### config.mk
export PLATFORM = ihp-sg13g2
export DESIGN_NAME = pipe_hazard
export DESIGN_NICKNAME = d
export VERILOG_FILES = /design/src/rtl/pipe_hazard.sv
export SDC_FILE = /design/constraint.sdc
export NUM_CORES = 1
export LEC_CHECK = 0
export BUFFER_PORTS_ARGS = -buffer_cell sg13g2_buf_2
export CAP_MARGIN = 20
export CORE_MARGIN = 20
export CORE_UTILIZATION = 40
export DETAILED_ROUTE_END_ITERATION = 10
export GPL_TIMING_DRIVEN = 0
export SLEW_MARGIN = 20
export SYNTH_ARGS = -nofsm -noshare
export SYNTH_HDL_FRONTEND = slang
export SYNTH_SLANG_ARGS = --single-unit
### constraint.sdc
create_clock -name clk -period 1.4 [get_ports clk]
set_input_delay 0.14 -clock clk [delete_from_list [all_inputs] [get_ports clk]]
set_output_delay 0.14 -clock clk [all_outputs]
set_load 0.03 [all_outputs]
### src/rtl/pipe_hazard.sv
// pipe_hazard: tracks in-flight destinations, selects forwarding, stalls on load-use, squashes wrong-path slots
module pipe_hazard #(
    parameter int REG_IDX_W   = 5,
    parameter int DEPTH       = 3,
    parameter int LOAD_LAT    = 1,
    parameter int FLUSH_SLOTS = 2,
    parameter int SEL_W       = $clog2(DEPTH + 1)
) (
    input  logic                 clk,
    input  logic                 rst,
    input  logic                 id_valid,
    input  logic [REG_IDX_W-1:0] id_rs1,
    input  logic [REG_IDX_W-1:0] id_rs2,
    input  logic                 id_rs1_used,
    input  logic                 id_rs2_used,
    input  logic [REG_IDX_W-1:0] id_rd,
    input  logic                 id_reg_write,
    input  logic                 id_is_load,
    input  logic                 ex_taken,
    output logic                 stall,
    output logic                 kill,
    output logic [SEL_W-1:0]     fwd_sel1,
    output logic [SEL_W-1:0]     fwd_sel2,
    output logic                 wb_en,
    output logic [REG_IDX_W-1:0] wb_rd
);
    localparam int FC_W = $clog2(FLUSH_SLOTS + 1);

    logic [DEPTH:1]                v, rw, ld;
    logic [DEPTH:1][REG_IDX_W-1:0] rd;
    logic [FC_W-1:0]               fcnt;
    logic                          ex_eff, acc, f1, f2, a1, a2;
    logic [SEL_W-1:0]              p1, p2;
    logic [REG_IDX_W-1:0]          rd_in;

    assign ex_eff = ex_taken & v[1];

    // youngest in-flight producer per operand (x0 never matches) and whether its result is ready
    always_comb begin
        f1 = 1'b0;
        a1 = 1'b0;
        p1 = '0;
        f2 = 1'b0;
        a2 = 1'b0;
        p2 = '0;
        for (int k = DEPTH; k >= 1; k--) begin
            if (v[k] && rw[k] && id_rs1 != '0 && rd[k] == id_rs1) begin
                f1 = 1'b1;
                p1 = SEL_W'(k);
                a1 = !ld[k] || k >= 1 + LOAD_LAT;
            end
            if (v[k] && rw[k] && id_rs2 != '0 && rd[k] == id_rs2) begin
                f2 = 1'b1;
                p2 = SEL_W'(k);
                a2 = !ld[k] || k >= 1 + LOAD_LAT;
            end
        end
    end

    assign stall    = id_valid & (fcnt == '0) & ~ex_eff &
                      ((id_rs1_used & f1 & ~a1) | (id_rs2_used & f2 & ~a2));
    assign acc      = id_valid & ~stall & (fcnt == '0) & ~ex_eff;
    assign rd_in    = acc ? id_rd : '0;
    assign fwd_sel1 = (f1 & a1 & id_rs1_used) ? p1 : '0;
    assign fwd_sel2 = (f2 & a2 & id_rs2_used) ? p2 : '0;
    assign kill     = ~v[1];
    assign wb_en    = v[DEPTH] & rw[DEPTH] & (rd[DEPTH] != '0);
    assign wb_rd    = rd[DEPTH];

    // advance the tracking pipe one stage and run the post-branch squash counter
    always_ff @(posedge clk) begin
        if (rst) begin
            v    <= '0;
            rw   <= '0;
            ld   <= '0;
            rd   <= '0;
            fcnt <= '0;
        end else begin
            v    <= {v[DEPTH-1:1], acc};
            rw   <= {rw[DEPTH-1:1], acc & id_reg_write};
            ld   <= {ld[DEPTH-1:1], acc & id_is_load};
            rd   <= {rd[DEPTH-1:1], rd_in};
            fcnt <= ex_eff ? FC_W'(FLUSH_SLOTS - 1) : fcnt - FC_W'(fcnt != '0);
        end
    end
endmodule

==> results of run 1 <==
==> repair_timing <==
| action | CTS | global route |
|---|---|---|
| setup endpoints to repair | 1 | 2 |
| setup buffers | 0 | 1 |
| resized for setup | 0 | 7 |
| pin swaps | 1 | 5 |
==> through the flow <==
step | TNS (ns) | total power, uW | hold slack, ns | worst slack, ns
floorplan | 0 | 1030 | 0.227 | 0.315
global placement | 0 | 1080 | 0.263 | 0.193
detailed placement | 0 | 1080 | 0.266 | 0.185
CTS | 0 | 1340 | 0.0888 | 0.0136
global route | -0.00125 | 1390 | 0.0776 | -0.00125
finish | 0 | 1340 | 0.0987 | 0.0768
==> path summary, 6_finish.rpt <==
check                                    startpoint               end  slack [ns]  cells past startpoint
worst max register to register     rd[3]$_SDFF_PP0_  rd[0]$_SDFF_PP0_        0.30                      6
worst min register to register      v[2]$_SDFF_PP0_   v[3]$_SDFF_PP0_        0.28                      1
worst min-delay path                     id_is_load  ld[1]$_SDFF_PP0_         0.1                      2
worst max-delay path            wb_rd[2]$_SDFF_PP0_       fwd_sel2[0]        0.08                      6
==> metal layers <==
layer | vias to the layer above | global-route usage [%]
Metal1 | 585 | -
Metal2 | 463 | 11.7
Metal3 | 21 | 7.32
Metal4 | 0 | 0.137
Metal5 | - | 0
==> worst register-to-register path, delay by kind of cell, from the launching register on <==
kind | cells | stage delay [ns]
xor+xnor | 1 | 0.12
compound gates | 1 | 0.08
flops | 1 | 0.22
buf+inv | 1 | 0.12
simple gates | 3 | 0.45
==> cells in the mapped netlist <==
| library cell | instances | area share [%] |
|---|---|---|
| nor2_1 | 7 | 2.1 |
| a221oi_1 | 3 | 1.8 |
| xor2_1 | 22 | 13 |
| nor4_1 | 5 | 2.3 |
| nand3_1 | 5 | 1.9 |
| nor2b_1 | 13 | 4.9 |
| tiehi | 1 | 0.30 |
| and2_1 | 9 | 3.4 |
| xnor2_1 | 6 | 3.6 |
| inv_1 | 7 | 1.6 |
| buf_1 | 7 | 2.1 |
| and3_1 | 1 | 0.53 |
| nand2b_1 | 4 | 1.5 |
| and4_1 | 1 | 0.60 |
| nand2_1 | 6 | 1.8 |
| nor4_2 | 2 | 1.8 |
| a21oi_1 | 5 | 1.9 |
| dfrbpq_1 | 24 | 49 |
| buf_2 | 1 | 0.38 |
| nand3b_1 | 1 | 0.53 |
| nor3_2 | 1 | 0.68 |
| and3_2 | 1 | 0.53 |
| o21ai_1 | 1 | 0.38 |
| a22oi_1 | 1 | 0.45 |
| nand4_1 | 5 | 2.3 |
| or2_1 | 1 | 0.38 |
==> flip-flops by register name (all words and copies together), names as in the netlist <==
signal / cells
ld: 1
wb_rd: 5
v: 3
fcnt: 2
rd: 10
rw: 3
==> logic make-up (layout without fill, tap and decap cells) <==
family	after synthesis	after routing	synth area share, %
XOR/XNOR	28	28	16.9
AO/OA/AOI/OAI	10	10	4.53
other	1	24	0.302
AND/OR/NAND/NOR	62	62	25.2
flip-flops	24	24	48.9
buffers and inverters	15	55	4.08
==> layout make-up <==
cell class                 instances  area (um^2)  share of cell area, %
multi-input combinational        100         1160                   38.8
tie                               24          174                   5.80
sequential                        24         1180                   39.3
inverter                           7         38.1                   1.27
buffer                             8         59.9                   1.99
timing repair buffer              35          314                   10.4
clock buffer                       5         72.6                   2.42
==> where the power goes <==
part / internal (uW) / switching [uW]
registers: 949 / 10.8
logic: 54.2 / 61.6
clock network: 131 / 130
total: 1130 / 202
==> out/qor.txt, run 1 <==
status -> finished, final reports clean
DP Wirelength -> 3770 um
crit-path max cell delay -> 0.21 ns
slowest cell on the critical path -> dfrbpq_2
Req. time, crit path -> 1.26 ns
max-fanout violation count -> 0
period utilization -> 94.5%
number of routed nets with antenna violations -> 0
Starting Density -> 43.3%
Hold-fix buffers, CTS -> 0
Max VDD drop -> 3.30 mV
count of cell types in the netlist -> 26
largest net degree at the start of global routing -> 9
IO Pins -> 35
n_taps -> 0
relative slew slack -> 91.5%
commonest non-fill, non-tap cell in the layout -> buf_2
gr usage total -> 4.65%
vias in the first global route -> 1,154
DR DRC count -> 0
Placeable Area -> 5550 um^2
Placer Congestion -> 0.515
fmax -> 756 MHz
syn_area_per_cell -> 17.2 um^2
Max Transition Viols Final -> 0
Worst Path Buf+Inv -> 1
CTS Buf Count -> 5
Finish-stage setup viols -> 0
Worst path top cell family by delay -> simple AND/OR/NAND/NOR gates
Static Leakage -> 0.170 uW
measured slew at the worst slew-check pin -> 0.214 ns
1st-iter DRT viols -> 58
commonest cells after routing, fill and taps aside -> buf_2 (34), tiehi (24), xor2_1 (22)
yosys warns -> 1
Layout Skew -> 0.00496 ns
diode count -> 0
min-delay worst type -> input pin to register
PortBufs -> 33
initial antenna violation count -> 0
placement-stage cell area -> 2880 um^2
WL per Instance -> 22.1 um
final wirelength -> 4490 um
GRT overflow -> 0
Synth Cell Area -> 2400 um^2
Setup CP Type -> register to output port
sequential-to-total area share from yosys stat -> 48.9%
Pwr Density -> 445 nW/um^2
Max Cap Viol -> 0
Cells after Synth -> 140
CTS tree -> done
#FFs+latches synth -> 24
crit path capture type -> output port
via count -> 1,069
WL Metal3 -> 1950 um
Die Y -> 117 um
Clock Sinks -> 24
Clock Latency Late Sink -> 0.19 ns
critical path data arrival time -> 1.18 ns
Die Wd -> 117 um
Area Growth Syn to Fin -> 25.1%
Startpoint Class -> register
top layer in use -> Metal4
Pre-Repair DR Iteration Count -> 4
# H-tree levels -> 2
Fin. Hold Viols -> 0
core occupancy in the finished layout -> 54.1%
CTS Root Cell -> buf_4
Metal2 WL -> 2420 um
Row Count -> 19
non-filler cells, final -> 203
deepest clock path buffer count -> 2
fin crit period -> 1.32 ns
die area -> 13,800 um^2
worst path cell trace -> xor2_1, nor4_2, nand4_1, nand3b_1, a21oi_1, buf_2
first-pass GRT wire length -> 7060 um
Inst Count DP -> 197
Crit Path Max Fanout -> 4
vias per inst -> 5.27
design area -> 3000 um^2
Final Net Count -> 228
clock slew at reported path FFs -> 0.05 ns
# fillers -> 326
share of layout cells above drive strength 1 -> 24.6%
Metal4 routed WL -> 116 um
Power figures use the tool's default switching activity.
==> run 2: changes to the inputs <==
--- a/config.mk
+++ b/config.mk
@@ -11,7 +11,7 @@
 export CORE_UTILIZATION = 40
 export DETAILED_ROUTE_END_ITERATION = 10
 export GPL_TIMING_DRIVEN = 0
-export SLEW_MARGIN = 20
+export REMOVE_ABC_BUFFERS = 1
 export SYNTH_ARGS = -nofsm -noshare
 export SYNTH_HDL_FRONTEND = slang
 export SYNTH_SLANG_ARGS = --single-unit
==> run 2 against run 1 <==
Compared with the run above: worst setup slack better by 0.0067 ns; largest power group unchanged; hold slack worse by 0.022 ns; flip-flop and latch count stayed put; combinational power hardly changed; critical endpoint unchanged; via count is 3.2% higher.
==> out/qor.txt, run 2 (synthesis gave the netlist of run 1 again) <==
1st-iter DRT viols -> 43
via count -> 1,103
WL per Instance -> 23.5 um
initial antenna violation count -> 0
Inst Count DP -> 191
Max Transition Viols Final -> 0
relative slew slack -> 81.5%
setup ws final -> 0.0835 ns
Pwr Density -> 448 nW/um^2
sequential cell area -> 1180 um^2
design area -> 3000 um^2
max reg flops -> 10
max-fanout violation count -> 0
clock slew at reported path FFs -> 0.05 ns
# H-tree levels -> 2
post-route setup TNS -> 0 ns
GRT overflow -> 0
Row Count -> 19
non-filler cells, final -> 205
gr usage total -> 4.80%
status -> finished, final reports clean
sequential share of power -> 71.3%
CTS Root Cell -> buf_4
first-pass GRT wire length -> 7200 um
n_taps -> 0
Net Sw Power -> 211 uW
diode count -> 0
Pre-Repair DR Iteration Count -> 4
Fin. Hold Viols -> 0
share of layout cells above drive strength 1 -> 24.9%
fin crit period -> 1.32 ns
Final Net Count -> 230
Starting Density -> 43.3%
die area -> 13,800 um^2
Clock Latency Late Sink -> 0.19 ns
crit path capture type -> output port
Startpoint Class -> register
vias per inst -> 5.38
Finish-stage setup viols -> 0
placement-stage cell area -> 2830 um^2
Internal Pwr Total -> 1130 uW
clock power share -> 20.2%
sw frac -> 15.7%
Static Leakage -> 0.171 uW
Req. time, crit path -> 1.26 ns
Crit Path Max Fanout -> 4
hold_ws -> 0.0763 ns
critical path data arrival time -> 1.18 ns
number of routed nets with antenna violations -> 0
Placer Congestion -> 0.519
CTS Buf Count -> 5
largest net degree at the start of global routing -> 9
most flop-heavy register -> rd
Max Cap Viol -> 0
fmax -> 760 MHz
final wirelength -> 4820 um
Placement Setup Slack -> -0.0144 ns
Die Wd -> 117 um
Setup CP Type -> register to output port
Hold-fix buffers, CTS -> 0
vias in the first global route -> 1,158
commonest cells after routing, fill and taps aside -> buf_2 (35), tiehi (24), xor2_1 (22)
Placeable Area -> 5550 um^2
deepest clock path buffer count -> 2
RSZ-0062 raised after global routing -> true
combinational power share -> 8.5%
IO Pins -> 35
CTS tree -> done
min-delay worst type -> input pin to register
DP Wirelength -> 3900 um
period utilization -> 94.0%
PortBufs -> 34
multi-input logic area -> 1150 um^2
Die Y -> 117 um
measured slew at the worst slew-check pin -> 0.464 ns
# fillers -> 320
commonest non-fill, non-tap cell in the layout -> buf_2
Layout Skew -> 0.00604 ns
Max VDD drop -> 5.13 mV
Area Growth Syn to Fin -> 25.1%
Clock Sinks -> 24
DR DRC count -> 0
run 2: metrics by stage:
stage | util (%) | power, uW
after floorplan | - | 1030
after global placement | 50.8 | 1070
after detailed placement | 51.0 | 1080
after CTS | 52.7 | 1350
after global routing | 54.1 | 1390
final | 54.1 | 1350
run 2: layout make-up:
class	instances	share of cell area, %
clock buffers	5	2.42
inverters	7	1.27
repair buffers	45	13.0
flip-flops and latches	24	39.4
tie cells	24	5.80
multi-input cells	100	38.2
run 2: final timing paths:
kind,endpoint,start,slack [ns],cells past startpoint
max,fwd_sel2[0],wb_rd[4]$_SDFF_PP0_,0.08,6
min,rd[7]$_SDFF_PP0_,rst,0.08,2
max reg2reg,rd[1]$_SDFF_PP0_,rd[0]$_SDFF_PP0_,0.15,5
min reg2reg,rw[2]$_SDFF_PP0_,rw[1]$_SDFF_PP0_,0.27,1
run 2: worst max-delay path, cell delays in order, from the launching register on:
cell	delay, ns
dfrbpq_2	0.20
xor2_1	0.11
nor4_2	0.15
nand4_1	0.18
nand3b_1	0.14
a21oi_1	0.08
buf_2	0.13
run 2: per-layer routing:
metal | global-route usage [%] | vias up | wire length (um)
Metal5 | 0 | - | 0
Metal1 | - | 586 | -
Metal2 | 12.4 | 491 | 2690
Metal3 | 7.32 | 26 | 1990
Metal4 | 0.171 | 0 | 144
run 2: repair_timing:
| item | in CTS | in global routing |
|---|---|---|
| pin swaps | 2 | 5 |
| setup buffers | 2 | 7 |
| resized for setup | 1 | 6 |
| endpoints found under the setup margin | 2 | 5 |
run 2: power by group through the flow:
stage / logic (uW) / registers, uW / clock network [uW]
6_report: 115 / 959 / 272
5_1_grt: 125 / 959 / 310
4_1_cts: 111 / 958 / 284
3_5_place_dp: 110 / 970 / 0
3_3_place_gp: 105 / 970 / 0
2_1_floorplan: 58.1 / 969 / 0
==> run 3: changes to the inputs <==
--- a/config.mk
+++ b/config.mk
@@ -5,11 +5,11 @@
 export SDC_FILE = /design/constraint.sdc
 export NUM_CORES = 1
 export LEC_CHECK = 0
-export BUFFER_PORTS_ARGS = -buffer_cell sg13g2_buf_2
 export CAP_MARGIN = 20
 export CORE_MARGIN = 20
 export CORE_UTILIZATION = 40
 export DETAILED_ROUTE_END_ITERATION = 10
+export DONT_BUFFER_PORTS = 1
 export GPL_TIMING_DRIVEN = 0
 export REMOVE_ABC_BUFFERS = 1
 export SYNTH_ARGS = -nofsm -noshare
==> run 3 against run 2 <==
Compared with the run above: the run now ends with max-fanout violations unresolved; count of clock-buffer cells in the layout unchanged; non-clock buffer count down 40; register-to-register slack about the same; core utilization down 5.5 points; clock skew about the same.
==> out/qor.txt, run 3 (synthesis gave the netlist of run 1 again) <==
Critical R2R Capture -> rd[4]$_SDFF_PP0_
Final Net Count -> 190
Pwr Density -> 487 nW/um^2
WL per Instance -> 27.0 um
relative slew slack -> 80.8%
Area Growth Syn to Fin -> 12.5%
Pre-Repair DR Iteration Count -> 4
DP Wirelength -> 3510 um
# H-tree levels -> 2
Max VDD drop -> 3.04 mV
largest net degree at the start of global routing -> 13
share of layout cells above drive strength 1 -> 12.1%
crit path from -> wb_rd[2]$_SDFF_PP0_
failing checks -> max-fanout violations
most flop-heavy register -> rd
DR DRC count -> 0
gr usage total -> 4.44%
Clock Latency Late Sink -> 0.19 ns
IO Pins -> 35
measured slew at the worst slew-check pin -> 0.482 ns
CTS tree -> done
R2R Path Start -> rd[4]$_SDFF_PP0_
Finish-stage setup viols -> 0
max reg flops -> 10
PortBufs -> 0
period utilization -> 97.2%
Placer Congestion -> 0.541
Tot Pwr -> 1310 uW
vias per inst -> 5.85
max-fanout violation count -> 1
fmax -> 735 MHz
RSZ-0062 raised after global routing -> true
Static Leakage -> 0.188 uW
diode count -> 0
Metal2 WL -> 2380 um
min-delay worst type -> input pin to register
Placeable Area -> 5550 um^2
die area -> 13,800 um^2
commonest cells after routing, fill and taps aside -> tiehi (24), xor2_1 (22), dfrbpq_1 (19)
top layer in use -> Metal4
Req. time, crit path -> 1.26 ns
number of routed nets with antenna violations -> 0
R2R Setup Slk -> 0.15 ns
Clock Sinks -> 24
Row Count -> 19
commonest non-fill, non-tap cell in the layout -> tiehi
Setup CP Type -> register to output port
CP endpoint -> fwd_sel2[0]
Starting Density -> 43.3%
CTS Root Cell -> buf_4
GRT overflow -> 0
status -> complete, but fails checks
Crit Path Max Fanout -> 4
via count -> 965
Metal4 routed WL -> 99 um
Die Wd -> 117 um
hold_ws -> 0.0273 ns
R2R depth -> 5
critical path data arrival time -> 1.22 ns
Layout Skew -> 0.00561 ns
deepest clock path buffer count -> 2
Die Y -> 117 um
Fin. Hold Viols -> 0
crit path capture type -> output port
WL Metal3 -> 1970 um
final wirelength -> 4460 um
n_taps -> 0
initial antenna violation count -> 0
CTS Buf Count -> 5
Startpoint Class -> register
clock slew at reported path FFs -> 0.05 ns
Max Cap Viol -> 0
fin crit period -> 1.36 ns
vias in the first global route -> 977
1st-iter DRT viols -> 38
Max Transition Viols Final -> 0
first-pass GRT wire length -> 6620 um
[run 3: what timing repair did]
action | in CTS | in global routing
hold buffers | 1 | 2
setup buffers | 1 | 1
setup endpoints to repair | 5 | 4
pin swaps | 4 | 4
gates resized for setup | 8 | 3
endpoints found under the hold margin | 6 | 9
[run 3: metrics by stage]
step | TNS (ns) | utilization (%) | setup slack, ns | std cells | area [um^2]
final | 0 | 48.7 | 0.0399 | 165 | 2700
after global routing | -0.128 | 48.7 | -0.0565 | 165 | 2700
after CTS | 0 | 47.6 | 0.00140 | 162 | 2640
after detailed placement | 0 | 45.2 | 0.0323 | 155 | 2510
after global placement | 0 | 45.2 | 0.0256 | 155 | 2510
after floorplan | 0 | - | 0.218 | 155 | 2510
[run 3: area by class of cell]
cell class / instances / area (um^2)
Clock buffer: 5 / 72.6
Fill cell: 326 / 2850
Inverter: 7 / 38.1
Multi-Input combinational cell: 100 / 1170
Sequential cell: 24 / 1180
Tie cell: 24 / 174
Timing Repair Buffer: 5 / 63.5
[run 3: worst min-delay path by stage]
stage	startpoint	to	slack (ns)	cells after the start
floorplan	rst	fcnt[0]$_SDFF_PP0_	0.19	1
detailed placement	rst	rd[7]$_SDFF_PP0_	0.20	1
global route	id_rd[3]	rd[3]$_SDFF_PP0_	0.01	1
finish	id_rd[3]	rd[3]$_SDFF_PP0_	0.03	1
CTS	rst	fcnt[0]$_SDFF_PP0_	0.001	1
global placement	rst	fcnt[0]$_SDFF_PP0_	0.20	1
[run 3: critical path: stages, from the launching register on]
cell      delay [ns]
dfrbpq_2        0.25
xor2_1          0.13
nor4_2          0.15
nand4_1         0.17
nand3b_1        0.16
a21oi_2         0.17
[run 3: per-layer routing]
| layer | global-route usage, % | vias up |
|---|---|---|
| Metal3 | 6.91 | 19 |
| Metal1 | - | 510 |
| Metal5 | 0 | - |
| Metal2 | 11.4 | 436 |
| Metal4 | 0 | 0 |
[run 3: where the power goes]
group / switching [uW] / total (uW) / internal (uW)
clock: 141 / 273 / 132
sequential: 12.5 / 962 / 949
combinational: 40.0 / 80.4 / 40.4
total: 194 / 1310 / 1120
